===== src/rtl/seg7_scan_driver.sv =====
// seg7_scan_driver: multiplexed hex 7-segment driver.
// A packed hex value is latched into a shadow set. The shadow set moves to the
// displayed (active) set only at a frame boundary, so a frame never tears.
// Digits are scanned one at a time onto a shared segment bus with one-hot anodes.
// The output stage is registered and lags the scan state by one cycle.
module seg7_scan_driver #(
  parameter int NUM_DIGITS     = 4,
  parameter int REFRESH_DIV    = 50000,
  parameter int LZ_BLANK       = 0,
  parameter int SEG_ACTIVE_LOW = 0,
  parameter int AN_ACTIVE_LOW  = 1
) (
  input  logic                      clk,
  input  logic                      rst_n,
  input  logic                      enable,
  input  logic                      load,
  input  logic [4*NUM_DIGITS-1:0]   value,
  input  logic [NUM_DIGITS-1:0]     dp_in,
  input  logic [NUM_DIGITS-1:0]     blank_in,
  output logic [6:0]                seg,
  output logic                      dp_out,
  output logic [NUM_DIGITS-1:0]     an,
  output logic [2:0]                digit_idx,
  output logic                      frame_start
);

  localparam int                    DIV_W    = $clog2(REFRESH_DIV);
  localparam logic [DIV_W-1:0]      DIV_LAST = DIV_W'(REFRESH_DIV - 1);
  localparam logic [2:0]            IDX_LAST = 3'(NUM_DIGITS - 1);
  // Inactive levels; XOR-ing an active-high pattern with these applies polarity.
  localparam logic [6:0]            SEG_OFF  = (SEG_ACTIVE_LOW != 0) ? 7'h7f : 7'h00;
  localparam logic                  DP_OFF   = (SEG_ACTIVE_LOW != 0) ? 1'b1 : 1'b0;
  localparam logic [NUM_DIGITS-1:0] AN_OFF   = (AN_ACTIVE_LOW != 0) ? {NUM_DIGITS{1'b1}}
                                                                    : {NUM_DIGITS{1'b0}};

  // Hex nibble to active-high {a,b,c,d,e,f,g} pattern.
  function automatic logic [6:0] seg7_enc(input logic [3:0] nib);
    logic [6:0] pat;
    case (nib)
      4'h0: pat = 7'b1111110;
      4'h1: pat = 7'b0110000;
      4'h2: pat = 7'b1101101;
      4'h3: pat = 7'b1111001;
      4'h4: pat = 7'b0110011;
      4'h5: pat = 7'b1011011;
      4'h6: pat = 7'b1011111;
      4'h7: pat = 7'b1110000;
      4'h8: pat = 7'b1111111;
      4'h9: pat = 7'b1110011;
      4'ha: pat = 7'b1110111;
      4'hb: pat = 7'b0011111;
      4'hc: pat = 7'b1001110;
      4'hd: pat = 7'b0111101;
      4'he: pat = 7'b1001111;
      4'hf: pat = 7'b1000111;
      default: pat = 7'b0000000;
    endcase
    return pat;
  endfunction

  logic [DIV_W-1:0]        div_cnt_r;
  logic [2:0]              idx_r;
  logic [4*NUM_DIGITS-1:0] shadow_val_r, act_val_r;
  logic [NUM_DIGITS-1:0]   shadow_dp_r, act_dp_r;
  logic [NUM_DIGITS-1:0]   shadow_blank_r, act_blank_r;
  logic [6:0]              seg_r;
  logic                    dp_r;
  logic [NUM_DIGITS-1:0]   an_r;
  logic [2:0]              digit_idx_r;
  logic                    frame_start_r;

  logic                    tick_s;
  logic                    wrap_s;
  logic [3:0]              nib_s;
  logic                    dp_bit_s;
  logic                    blank_bit_s;
  logic [NUM_DIGITS-1:0]   hot_s;
  logic                    upper_nz_s;
  logic                    dark_s;

  assign tick_s = (div_cnt_r == DIV_LAST);
  assign wrap_s = tick_s && (idx_r == IDX_LAST);

  // Select the current digit's data and check whether it or any higher nibble is non-zero.
  always_comb begin
    nib_s       = 4'h0;
    dp_bit_s    = 1'b0;
    blank_bit_s = 1'b0;
    hot_s       = {NUM_DIGITS{1'b0}};
    upper_nz_s  = 1'b0;
    for (int i = 0; i < NUM_DIGITS; i++) begin
      nib_s       = (idx_r == 3'(i)) ? act_val_r[4*i +: 4] : nib_s;
      dp_bit_s    = (idx_r == 3'(i)) ? act_dp_r[i]         : dp_bit_s;
      blank_bit_s = (idx_r == 3'(i)) ? act_blank_r[i]      : blank_bit_s;
      hot_s[i]    = (idx_r == 3'(i));
      upper_nz_s  = upper_nz_s | ((3'(i) >= idx_r) && (act_val_r[4*i +: 4] != 4'h0));
    end
    // Digit 0 is never treated as a leading zero.
    dark_s = !enable || blank_bit_s ||
             ((LZ_BLANK != 0) && (idx_r != 3'd0) && !upper_nz_s);
  end

  // Refresh divider and digit scan index.
  always_ff @(posedge clk) begin
    if (!rst_n) begin
      div_cnt_r <= {DIV_W{1'b0}};
      idx_r     <= 3'd0;
    end else begin
      div_cnt_r <= tick_s ? {DIV_W{1'b0}} : div_cnt_r + 1'b1;
      if (tick_s) begin
        idx_r <= (idx_r == IDX_LAST) ? 3'd0 : idx_r + 3'd1;
      end
    end
  end

  // Shadow capture on every load strobe.
  always_ff @(posedge clk) begin
    if (!rst_n) begin
      shadow_val_r   <= {(4*NUM_DIGITS){1'b0}};
      shadow_dp_r    <= {NUM_DIGITS{1'b0}};
      shadow_blank_r <= {NUM_DIGITS{1'b0}};
    end else if (load) begin
      shadow_val_r   <= value;
      shadow_dp_r    <= dp_in;
      shadow_blank_r <= blank_in;
    end
  end

  // Active set updates only at the frame boundary; a load on that edge bypasses the shadow.
  always_ff @(posedge clk) begin
    if (!rst_n) begin
      act_val_r   <= {(4*NUM_DIGITS){1'b0}};
      act_dp_r    <= {NUM_DIGITS{1'b0}};
      act_blank_r <= {NUM_DIGITS{1'b0}};
    end else if (wrap_s) begin
      act_val_r   <= load ? value    : shadow_val_r;
      act_dp_r    <= load ? dp_in    : shadow_dp_r;
      act_blank_r <= load ? blank_in : shadow_blank_r;
    end
  end

  // Registered output stage: drive the digit selected last cycle, with polarity applied.
  always_ff @(posedge clk) begin
    if (!rst_n) begin
      seg_r         <= SEG_OFF;
      dp_r          <= DP_OFF;
      an_r          <= AN_OFF;
      digit_idx_r   <= 3'd0;
      frame_start_r <= 1'b0;
    end else begin
      seg_r         <= dark_s ? SEG_OFF : (seg7_enc(nib_s) ^ SEG_OFF);
      dp_r          <= dark_s ? DP_OFF  : (dp_bit_s ^ DP_OFF);
      an_r          <= dark_s ? AN_OFF  : (hot_s ^ AN_OFF);
      digit_idx_r   <= idx_r;
      frame_start_r <= (idx_r == 3'd0) && (div_cnt_r == {DIV_W{1'b0}});
    end
  end

  assign seg         = seg_r;
  assign dp_out      = dp_r;
  assign an          = an_r;
  assign digit_idx   = digit_idx_r;
  assign frame_start = frame_start_r;

endmodule


===== config.mk =====
export PLATFORM = ihp-sg13g2
export DESIGN_NAME = seg7_scan_driver
export DESIGN_NICKNAME = d
export VERILOG_FILES = /design/src/rtl/seg7_scan_driver.sv
export SDC_FILE = /design/constraint.sdc
export NUM_CORES = 1
export LEC_CHECK = 0
export BUFFER_PORTS_ARGS = -buffer_cell sg13g2_buf_2
export CAP_MARGIN = 20
export CORE_MARGIN = 22
export CORE_UTILIZATION = 30
export CTS_CLUSTER_SIZE = 4
export DETAILED_ROUTE_END_ITERATION = 16
export PLACE_DENSITY = 0.58
export SYNTH_ARGS = -nofsm -noshare
export SYNTH_HDL_FRONTEND = slang
export SYNTH_SLANG_ARGS = --single-unit

===== constraint.sdc =====
create_clock -name clk -period 1.5 [get_ports clk]
set_input_delay 0 -clock clk [delete_from_list [all_inputs] [get_ports clk]]
set_output_delay 0 -clock clk [all_outputs]
set_load 0.01 [all_outputs]

== Word level (Yosys, flattened, before mapping) ==
Memory sizes are Yosys's and may differ from the RTL's. A register that Yosys moved wholly into a read port is not among the register bits.
Index checks and enable logic that the tools add are counted.

* Memories: 1
* ROM bits: 112
* Word-level logic and storage cells: 45
* Flip-flop bits (word level): 76

{| class="wikitable"
|+ Memories
! memory !! words !! width !! read ports !! clocked after memory_dff !! wr ports !! line !! RTL
|-
| (no name shown) || 16 || 7 || 1 || 1 || 0 || 39 || <nowiki>case (nib)</nowiki>
|}

* Equality and inequality tests: 4
* Bitwise logic cells: 2
* Add/subtract/negate cells: 2
* Multiplexer cells: 16
* Reduce and logical (&&, ||, !) cells: 8

{| class="wikitable"
|+ Operator list
! operator !! number
|-
| 4-bit two-way mux || 6
|-
| 16-bit by 1-bit adder with 16-bit output, second input constant || 1
|-
| 16-bit == test, second input constant || 1
|-
| 16-bit zero test || 1
|-
| 16-bit two-way mux || 1
|-
| 1-bit two-way mux || 8
|-
| 3-bit by 2-bit == test with 1-bit output, second input constant || 2
|-
| 4-bit NOT || 1
|-
| 2-bit OR reduction || 2
|-
| 3-bit by 1-bit adder with 3-bit output, second input constant || 1
|-
| 3-bit by 1-bit == test with 1-bit output, second input constant || 1
|-
| 3-bit zero test || 1
|-
| 3-bit two-way mux || 1
|-
| 1-bit logical AND || 2
|-
| 1-bit zero test || 1
|-
| 1-bit logical OR || 1
|-
| 1-bit NOT || 1
|}

== Logic depth before layout (Yosys ltp) ==
Gate-level depths: netlist of run 1.

* Word-level depth: 7
* Gate-level depth with buffers: 8

== Worst setup path after synthesis of run 1 ==
No wires, ideal clock.

* Path kind: reg2reg
* Start: reg div_cnt_r[11]
* End: reg act_val_r[11]
* Required time: 1372 ps
* Stages on the path, launching flop included: 8
* Buffers on the path: 3
* Arrival: 954 ps
* Path slack: 418 ps
* Clock period less this slack: 1082 ps
* Path through: dfrbpq_1 -> or4_1 -> nor4_2 -> nand3_1 -> buf_4 -> buf_16 -> buf_16 -> o21ai_1

* Cells in the longest elaborated chain, start to end: 2

{| class="wikitable"
|+ RTL lines
! what !! line !! RTL
|-
| from (decl) || 61 || <nowiki>logic [DIV_W-1:0] div_cnt_r;</nowiki>
|-
| from (signal assigned) || 106 || <nowiki>div_cnt_r <= {DIV_W{1'b0}};</nowiki>
|-
| from (signal assigned) || 109 || <nowiki>div_cnt_r <= tick_s ? {DIV_W{1'b0}} : div_cnt_r + 1'b1;</nowiki>
|-
| 16-bit == test || 81 || <nowiki>assign tick_s = (div_cnt_r == DIV_LAST);</nowiki>
|-
| 1-bit logical AND || 82 || <nowiki>assign wrap_s = tick_s && (idx_r == IDX_LAST);</nowiki>
|-
| to (signal assigned) || 132 || <nowiki>act_val_r <= {(4*NUM_DIGITS){1'b0}};</nowiki>
|-
| to (signal assigned) || 136 || <nowiki>act_val_r <= load ? value : shadow_val_r;</nowiki>
|-
| to (decl) || 63 || <nowiki>logic [4*NUM_DIGITS-1:0] shadow_val_r, act_val_r;</nowiki>
|}

Every way passes these cells.
A chain may end at the register's enable or synchronous reset.

== Final worst setup path of run 1 ==
* Start: reg div_cnt_r[0]
* End: reg div_cnt_r[15]

* Cells in the longest elaborated chain, start to end: 2

{| class="wikitable"
|+ RTL lines
! what
|-
| parallel branches: the longest is 2 deep, another holds 16-bit by 1-bit adder with 16-bit output
|}

Parallel ways; which one is timed is not known.

==> impl_metrics.py, run 1 <==
metrics = {
    "clock_tree": {
        "cts.sinks": 83,
        "cts.reportedPaths.clkPinSlew_ns": 0.03,
        "clk_latency_ns": 0.30,
        "cts_made_buffers": 17,
        "cts.root.buffer_cell": "buf_8",
        "htreeDepth": 4,
        "clk_path_buf_depth": 2,
        "cts_tree": "done",
        "cts_setup_buffers": 0,
    },
    "timing": {
        "rsz0062_at_grt": "no",
        "finalClockSkew_ns": 0.0117,
        "fin_hold_ws_ns": 0.0149,
        "relSlewSlack_pct": 89.7,
        "setup_tns_ns": 0,
        "worst_slew_pin_slew_ns": 0.257,
        "hold_violations": 0,
        "finalMaxSlewViolations": 0,
        "fanout_violations": 1,
        "min_period_over_period_pct": 88.2,
        "max_freq_mhz": 756,
        "finalSetupViolCount": 0,
        "min_period_ns": 1.32,
    },
    "yosys": {
        "syn_avg_cell_area_um2": 19.4,
        "synth.ff_latch_count": 83,
        "synth_cell_types": 35,
        "syn_area_mm2": 0.00712,
        "seq_area_frac_synth_pct": 57.1,
        "ys.flop_type": "dfrbpq_1",
        "yosysWarnings": 1,
        "syn-instance-count": 366,
    },
    "global_routing": {
        "grt_pass1_vias": 3008,
        "grt.overflow.total": 0,
        "groute.usage.overall_pct": 4.28,
        "grt_pass1_wl_mm": 18.8,
        "grt_max_degree": 17,
        "antenna_found_initial": 0,
    },
    "critical_path": {
        "critPathSlowestCell": "nor4_2",
        "slowest_delay_ns": 0.25,
        "path_class": "flip-flop to flip-flop",
        "worstPathArrival_ns": 1.51,
        "critPathLaunchType": "flip-flop",
        "end_kind": "flip-flop",
        "crit_required_ns": 1.68,
        "path_cells": "nand4_1 -> buf_1 -> nor4_2 -> nand4_1 -> xor2_1 -> nor2_1",
        "cp_common_cell": "nand4_1",
        "crit_fanout": 6,
    },
    "finish": {
        "antenna_cells": 0,
        "layoutNonFillerInstCount": 552,
        "drive_gt1_share_pct": 12.7,
        "final_cell_mix": "83 x dfrbpq_1, 83 x tiehi, 48 x inv_1",
        "final_core_util_pct": 39.6,
        "syn_to_final_growth_pct": 29.3,
        "stdcell_area_mm2": 0.00920,
        "final_nets": 569,
    },
    "floorplanning": {
        "rows": 40,
        "tap_cells": 0,
        "dieArea_mm2": 0.0392,
        "core-area_mm2": 0.0232,
        "chipHeight_um": 198,
        "start_util_pct": 30.6,
        "io_pins": 44,
        "fp.dieW_um": 198,
    },
    "place": {
        "dp_hpwl_mm": 8.89,
        "dp.cells": 499,
        "place_congestion": 0.488,
        "port-buffer-count": 43,
        "placed_area_mm2": 0.00800,
    },
    "drt": {
        "via_count": 2734,
        "drc_errors": 0,
        "dr.pass1.iters": 4,
        "routedWlPerCell_um": 20.9,
        "antenna_left": 0,
        "drt_iter0_markers": 85,
        "vias_per_cell": 4.95,
        "routed_wl_mm": 11.5,
    },
    "run_status": {
        "status": "complete, but fails checks",
        "violations": "fanout limit",
    },
    "hold_path": {
        "hold_path.class": "input port to flip-flop",
    },
    "pwr": {
        "vdd.ir_drop.worst_mv": 9.09,
        "power_per_cell_area_mw_per_mm2": 611,
        "leakage_uw": 0.929,
    },
    "run": {
        "maxCapViolations": 0,
    },
}
-- registers in the layout, indices dropped and copies added (netlist names) --
name and flops:
digit_idx 3, an 4, shadow_val_r 16, act_val_r 16, seg 7, shadow_dp_r 4, act_dp_r 4, frame_start 1
dp_out 1, shadow_blank_r 4, idx_r 3, act_blank_r 4, div_cnt_r 16
-- area by class of cell --
class | instances | area [um^2]
tie | 83 | 602
inverter | 35 | 191
clock buffer | 17 | 749
fill | 1430 | 14000
timing repair buffer | 97 | 1010
multi-input combinational | 224 | 2510
sequential | 83 | 4070
clock inverter | 13 | 70.8
-- repair_timing --
item	in CTS	in global routing
endpoints found under the setup margin	0	5
resized for setup	0	1
hold buffers	23	0
hold endpoints to repair	28	0
-- kinds of logic (layout without fill, tap and decap cells) --
group / Yosys count / after routing / share of synthesized area [%]
compound gates: 44 / 44 / 5.81
xor+xnor: 17 / 17 / 3.47
buf+inv: 58 / 162 / 7.52
flops: 83 / 83 / 57.1
mux: 31 / 31 / 9.58
other cells: 1 / 83 / 0.102
simple gates: 132 / 132 / 16.4
-- critical path, delay by kind of cell (launching register included) --
family                    cells  cell delay, ns
xor gates and xnor gates      1            0.12
buffers and inverters         1            0.18
DFF                           1            0.24
and+or+nand+nor               4            0.66
-- metal layers --
metal / GRT usage [%] / wire length, um / up-vias
Metal2: 10.7 / 6160 / 1145
Metal3: 6.89 / 5260 / 18
Metal5: 0 / 0 / -
Metal1: - / - / 1571
Metal4: 0 / 90 / 0
-- stage by stage --
stage | power [uW] | worst slack [ns]
after floorplan | 3190 | 0.418
after global placement | 3260 | 0.167
after detailed placement | 3260 | 0.128
after CTS | 5680 | 0.0965
after global routing | 5800 | 0.0327
final | 5620 | 0.177
-- cells in the mapped netlist, types with 5 or more instances --
cell       n  area share, %
a21oi_1    9            1.1
and2_1     7           0.89
buf_1      9           0.92
dfrbpq_1  83             57
inv_1     35            2.7
mux2_1    25            6.4
mux4_1     6            3.2
nand2_1   35            3.6
nand2b_1   5           0.64
nand3_1   33            4.2
nor2_1    27            2.8
o21ai_1   30            3.8
xnor2_1    8            1.6
xor2_1     9            1.8
-- path summary, 6_finish.rpt --
| kind | startpoint | end | slack (ns) | depth (start not counted) |
|---|---|---|---|---|
| min reg2reg | act_val_r[11] | act_val_r[11] | 0.29 | 2 |
| max reg2reg | div_cnt_r[0] | div_cnt_r[15] | 0.18 | 6 |
| min | blank_in[2] | shadow_blank_r[2] | 0.01 | 4 |
| max | div_cnt_r[0] | div_cnt_r[15] | 0.18 | 6 |
-- report_power, final --
part	total, uW	internal (uW)	switching [uW]
clock	2360	1620	734
combinational	211	110	101
sequential	3060	3040	13.0
total	5620	4780	848
Power figures use the tool's default switching activity.
==> run 2: changes to the inputs <==
- ABC_AREA: unset -> 1
- SETUP_SLACK_MARGIN: unset -> 0.5
==> run 2 against run 1 <==
Final cell count grew 31%. Via count grew 24%. Highest routed layer unchanged. Die area shrank 1.3%. The flow still finishes with violations (fanout limit). Utilization grew 5.9 points. Combinational power grew 15%. Total power grew 0.31%. Critical endpoint is now div_cnt_r[14]. Maximum frequency shrank 3.0%. Sequential cell count is the same. Critical path type unchanged. Register-to-register slack lost 0.04 ns. Hold slack is essentially flat. Non-clock buffer count grew 68. Cell area grew 14%.
==> impl_metrics.py, run 2 <==
metrics = {
    "run_status": {
        "status": "complete, but fails checks",
        "violations": "fanout limit",
    },
    "yosys": {
        "seq_area_frac_synth_pct": 58.1,
        "yosys.area.top_type": "dfrbpq_1",
        "synth_cell_types": 27,
        "syn-instance-count": 463,
        "synth_top_cell_area_share_pct": 58.1,
        "ys.flop_type": "dfrbpq_1",
        "syn_area_mm2": 0.00700,
        "synth_area_leaders": "dfrbpq_1 58%, inv_1 8.0%, a21oi_1 7.0%",
        "yosysMostFrequentCell": "inv_1",
        "syn_avg_cell_area_um2": 15.1,
        "synth_common_cells": "103 x inv_1, 83 x dfrbpq_1, 60 x nor2_1, 54 x a21oi_1, 54 x nand2_1",
        "yosysWarnings": 1,
        "synth.ff_latch_count": 83,
    },
    "pwr": {
        "vdd.ir_drop.worst_mv": 15.7,
        "power_per_cell_area_mw_per_mm2": 537,
        "total_power_uw": 5640,
        "leakage_uw": 0.846,
    },
    "critical_path": {
        "critPathSlowestCell": "dfrbpq_2",
        "path_cells": "nand2_2 -> nor3_2 -> inv_1 -> buf_1 -> buf_1 -> buf_1 -> buf_1 -> buf_1 -> buf_2 -> nor4_2 -> nor2_2 -> buf_1 -> buf_2 -> o21ai_1 -> nor2b_1",
        "crit_fanout": 3,
        "end_kind": "flip-flop",
        "path_class": "flip-flop to flip-flop",
        "r2r_start": "div_cnt_r[1]",
        "path_delay_family": "buffers and inverters",
        "critPathLaunchType": "flip-flop",
        "crit_buf_inv": 9,
        "crit_required_ns": 1.68,
        "worstPathArrival_ns": 1.55,
        "cp_common_cell": "buf_1",
        "crit_path_start": "div_cnt_r[1]",
        "slowest_delay_ns": 0.18,
    },
    "timing": {
        "fin_ws_ns": 0.135,
        "finalMaxSlewViolations": 0,
        "relSlewSlack_pct": 90.4,
        "rsz0062_at_grt": "yes",
        "finalClockSkew_ns": 0.00610,
        "fanout_violations": 1,
        "min_period_over_period_pct": 91.0,
        "worst_slew_pin_slew_ns": 0.241,
        "min_period_ns": 1.36,
        "setup_tns_ns": 0,
        "finalSetupViolCount": 0,
        "hold_violations": 0,
        "max_freq_mhz": 733,
    },
    "place": {
        "dp_hpwl_mm": 9.68,
        "port-buffer-count": 43,
        "dp.cells": 601,
        "place_ws_ns": 0.0590,
        "place_congestion": 0.499,
    },
    "hold_path": {
        "hold_start": "load",
        "hold_path.class": "input port to flip-flop",
    },
    "global_routing": {
        "grt.overflow.total": 0,
        "grt_pass1_wl_mm": 21.7,
        "antenna_found_initial": 0,
        "groute.usage.overall_pct": 4.88,
        "grt_max_degree": 17,
        "grt_pass1_vias": 3576,
    },
    "finish": {
        "antenna_cells": 0,
        "num-fill-cells": 1416,
        "syn_to_final_growth_pct": 50.1,
        "drive_gt1_share_pct": 26.0,
        "final_cell_mix": "97 x inv_1, 83 x tiehi, 71 x dfrbpq_1",
        "layoutNonFillerInstCount": 723,
        "final_nets": 740,
        "reg_top3": "act_val_r x16, div_cnt_r x16, shadow_val_r x16",
        "final_common_cell": "inv_1",
    },
    "drt": {
        "dr.pass1.iters": 4,
        "via_count": 3387,
        "drc_errors": 0,
        "routed_wl_mm": 13.6,
        "vias_per_cell": 4.68,
        "antenna_left": 0,
        "drt_iter0_markers": 150,
        "routedWlPerCell_um": 18.8,
    },
    "floorplanning": {
        "core-area_mm2": 0.0231,
        "fp.dieW_um": 197,
        "chipHeight_um": 197,
        "rows": 40,
        "io_pins": 44,
        "dieArea_mm2": 0.0387,
        "start_util_pct": 30.3,
        "tap_cells": 0,
    },
    "clock_tree": {
        "cts.reportedPaths.clkPinSlew_ns": 0.03,
        "cts_made_buffers": 17,
        "cts.sinks": 83,
        "htreeDepth": 4,
        "clk_latency_ns": 0.30,
        "cts_tree": "done",
        "clk_path_buf_depth": 2,
        "cts.root.buffer_cell": "buf_8",
    },
    "run": {
        "maxCapViolations": 0,
    },
}
-- run 2: changes by cell type after synthesis, moves of 5 or more --
cell     change
a21oi_1     +45
and2_1       -5
inv_1       +68
mux2_1      -25
mux4_1       -6
nand2_1     +19
nand3_1     -29
nor2_1      +33
nor3_1      +20
xnor2_1      -8
xor2_1       -8
-- run 2: power breakdown --
group / internal (uW) / switching, uW / total [uW]
logic: 108 / 134 / 242
clock network: 1620 / 728 / 2350
registers: 3040 / 8.73 / 3050
-- run 2: what timing repair did --
| item | CTS | global route |
|---|---|---|
| endpoints found under the hold margin | 28 | 0 |
| setup buffers | 54 | 13 |
| endpoints found under the setup margin | 51 | 54 |
| hold buffers | 25 | 0 |
| resized for setup | 60 | 60 |
| pin swaps | 30 | 31 |
-- run 2: kinds of logic after synthesis --
group,count (synthesis),synth area share [%]
buffers and inverters,121,10.2
AOI/OAI and AO/OA,93,12.4
DFF,83,58.1
and+or+nand+nor,164,19.1
other,1,0.104
xor gates and xnor gates,1,0.207
-- run 2: stage by stage --
step | hold slack [ns] | utilization (%) | cell area (um^2)
global route | 0.0197 | 45.5 | 10500
finish | 0.0151 | 45.5 | 10500
CTS | 0.000664 | 43.9 | 10100
floorplan | 0.166 | - | 7760
detailed placement | 0.230 | 35.3 | 8150
global placement | 0.230 | 35.3 | 8150
-- run 2: worst register-to-register path: cells and delay by family, from the launching register on --
kind,cells,stage delay (ns)
buffers and inverters,9,0.59
AO/OA/AOI/OAI,1,0.04
AND/OR/NAND/NOR,5,0.43
flip-flops,1,0.18
-- run 2: layer usage --
layer | up-vias | share of wire (%) | GRT usage, % | routed length (um)
Metal1 | 1941 | - | - | -
Metal2 | 1403 | 62 | 13.3 | 8390
Metal3 | 43 | 37 | 6.84 | 4980
Metal4 | 0 | 1.7 | 0.161 | 226
Metal5 | - | 0 | 0 | 0
-- run 2: layout make-up --
class / count / area, um^2 / share of cell area [%]
tie: 83 / 602 / 5.73
clock inverter: 13 / 70.8 / 0.673
multi-input combinational: 258 / 2520 / 24.0
timing repair buffer: 165 / 1860 / 17.7
inverter: 104 / 621 / 5.91
clock buffer: 17 / 749 / 7.13
sequential: 83 / 4090 / 38.9
-- run 2: path summary, 6_finish.rpt --
check | endpoint | slack [ns] | depth (start not counted)
setup / recovery | div_cnt_r[14] | 0.14 | 15
hold / removal | shadow_val_r[7] | 0.02 | 5
setup reg to reg | div_cnt_r[14] | 0.14 | 15
hold reg to reg | act_blank_r[3] | 0.29 | 2
==> run 3: changes to the inputs <==
- CTS_CLUSTER_SIZE: 4 -> 7
- PLACE_DENSITY: 0.58 -> unset
==> run 3 against run 2 <==
The flow still finishes with violations (fanout limit). Hold slack improved by 0.025 ns. Combinational power barely moved. Cell area barely moved. Via count rose by 3.4%. Register-to-register slack improved by 0.07 ns. Maximum frequency rose by 5.4%. Sequential share of layout area barely moved. Critical endpoint is now act_dp_r[1]. Largest power group unchanged.
==> impl_metrics.py, run 3 (same netlist as run 2, synthesis figures left out) <==
metrics = {
    "global_routing": {
        "groute.usage.overall_pct": 4.88,
        "grt_max_degree": 17,
        "use_metal2_pct": 13.6,
        "antenna_found_initial": 0,
        "grt_pass1_wl_mm": 21.8,
        "metal3_usage_pct": 6.72,
        "grt_pass1_vias": 3550,
        "grtUsagemetal4_pct": 0.0576,
        "grt.overflow.total": 0,
        "busiest_layer": "Metal2",
    },
    "floorplanning": {
        "tap_cells": 0,
        "io_pins": 44,
        "rows": 40,
        "dieArea_mm2": 0.0387,
        "chipHeight_um": 197,
        "start_util_pct": 30.3,
        "core-area_mm2": 0.0231,
        "fp.dieW_um": 197,
    },
    "finish": {
        "final_nets": 742,
        "drive_gt1_share_pct": 25.6,
        "num-fill-cells": 1396,
        "final_cell_mix": "99 x inv_1, 83 x tiehi, 72 x dfrbpq_1",
        "antenna_cells": 0,
        "syn_to_final_growth_pct": 50.0,
        "final_core_util_pct": 45.5,
        "final_common_cell": "inv_1",
        "reg_top3": "act_val_r x16, div_cnt_r x16, shadow_val_r x16",
    },
    "timing": {
        "hold_violations": 0,
        "fin_ws_ns": 0.206,
        "setup_tns_ns": 0,
        "min_period_ns": 1.29,
        "fin_hold_ws_ns": 0.0405,
        "fanout_violations": 1,
        "finalClockSkew_ns": 0.00769,
        "rsz0062_at_grt": "yes",
        "worst_slew_pin_slew_ns": 0.201,
        "relSlewSlack_pct": 92.0,
        "max_freq_mhz": 773,
        "finalMaxSlewViolations": 0,
        "min_period_over_period_pct": 86.3,
        "finalSetupViolCount": 0,
    },
    "critical_path": {
        "worstPathArrival_ns": 1.47,
        "path_class": "flip-flop to flip-flop",
        "critPathSlowestCell": "or4_1",
        "reg2reg_slack_ns": 0.21,
        "critPathLaunchType": "flip-flop",
        "ff2ff_path_depth": 8,
        "crit_required_ns": 1.67,
        "end_kind": "flip-flop",
        "path_cells": "nand4_1 -> or4_1 -> nor2_2 -> nand2b_2 -> buf_8 -> buf_16 -> o21ai_1 -> a21oi_1",
        "r2r_start": "div_cnt_r[9]",
        "crit_fanout": 8,
        "slowest_delay_ns": 0.25,
        "r2r-end": "act_dp_r[1]",
    },
    "drt": {
        "drt-metal2-wl_mm": 8.37,
        "routed-wl-metal4_um": 514,
        "wl_metal3_mm": 5.04,
        "dr.pass1.iters": 4,
        "routedWlPerCell_um": 19.2,
        "drt_iter0_markers": 141,
        "via_count": 3502,
        "drc_errors": 0,
        "antenna_left": 0,
        "vias_per_cell": 4.82,
        "routed_wl_mm": 13.9,
    },
    "clock_tree": {
        "cts.reportedPaths.clkPinSlew_ns": 0.03,
        "cts.root.buffer_cell": "buf_8",
        "cts.sinks": 83,
        "cts_tree": "done",
        "htreeDepth": 4,
        "clk_path_buf_depth": 2,
        "cts_made_buffers": 17,
        "clk_latency_ns": 0.30,
    },
    "run": {
        "maxCapViolations": 0,
    },
    "pwr": {
        "power_per_cell_area_mw_per_mm2": 538,
        "total_power_uw": 5650,
        "leakage_uw": 0.851,
        "vdd.ir_drop.worst_mv": 7.88,
    },
    "place": {
        "dp_hpwl_mm": 9.60,
        "place_ws_ns": 0.0591,
        "port-buffer-count": 43,
        "place_congestion": 0.497,
    },
    "hold_path": {
        "hold_path.class": "input port to flip-flop",
        "hold_depth": 5,
        "whs_endpoint": "shadow_val_r[7]",
        "hold_start": "load",
    },
    "run_status": {
        "status": "complete, but fails checks",
        "violations": "fanout limit",
    },
}
[run 3: worst max path at each step]
stage	from	endpoint	slack [ns]	cells after the start
3_3_place_gp	idx_r[2]	seg[5]	0.14	9
6_report	div_cnt_r[9]	act_dp_r[1]	0.21	8
5_1_grt	div_cnt_r[1]	div_cnt_r[15]	0.11	9
3_5_place_dp	idx_r[2]	seg[6]	0.06	9
2_1_floorplan	div_cnt_r[1]	div_cnt_r[15]	0.23	9
4_1_cts	div_cnt_r[1]	act_val_r[10]	0.20	10
[run 3: critical path: cells and delay by family (launching register included)]
family          cells  cell delay (ns)
flops               1             0.24
simple gates        4             0.57
compound gates      2             0.16
buf+inv             2             0.19
[run 3: per-layer routing]
metal / vias to the layer above / part of all wire, %
Metal5: - / 0
Metal2: 1483 / 60
Metal3: 75 / 36
Metal1: 1944 / -
Metal4: 0 / 3.7
[run 3: what timing repair did]
item / 4_1_cts / 5_1_grt
hold buffers: 30 / 0
endpoints found under the hold margin: 27 / 0
setup buffers: 47 / 17
pin swaps: 25 / 26
gates resized for setup: 58 / 55
endpoints found under the setup margin: 52 / 62
[run 3: report_power, final]
part,internal [uW],switching [uW]
Combinational,110,133
Clock,1630,728
Sequential,3040,10.1
Total,4780,871
[run 3: per-stage QoR]
| stage | area [um^2] | instances |
|---|---|---|
| after floorplan | 7760 | 545 |
| after detailed placement | 8150 | 601 |
| after global placement | 8150 | 601 |
| after CTS | 10100 | 709 |
| after global routing | 10500 | 726 |
| final | 10500 | 726 |
[run 3: final cells by class]
| cell class | count | area (um^2) | share of cell area, % |
|---|---|---|---|
| flip-flops and latches | 83 | 4090 | 38.9 |
| multi-input cells | 258 | 2510 | 23.9 |
| repair buffers | 167 | 1870 | 17.8 |
| clock buffers | 18 | 757 | 7.20 |
| inverters | 104 | 613 | 5.84 |
| tie cells | 83 | 602 | 5.74 |
| clock inverters | 13 | 70.8 | 0.674 |
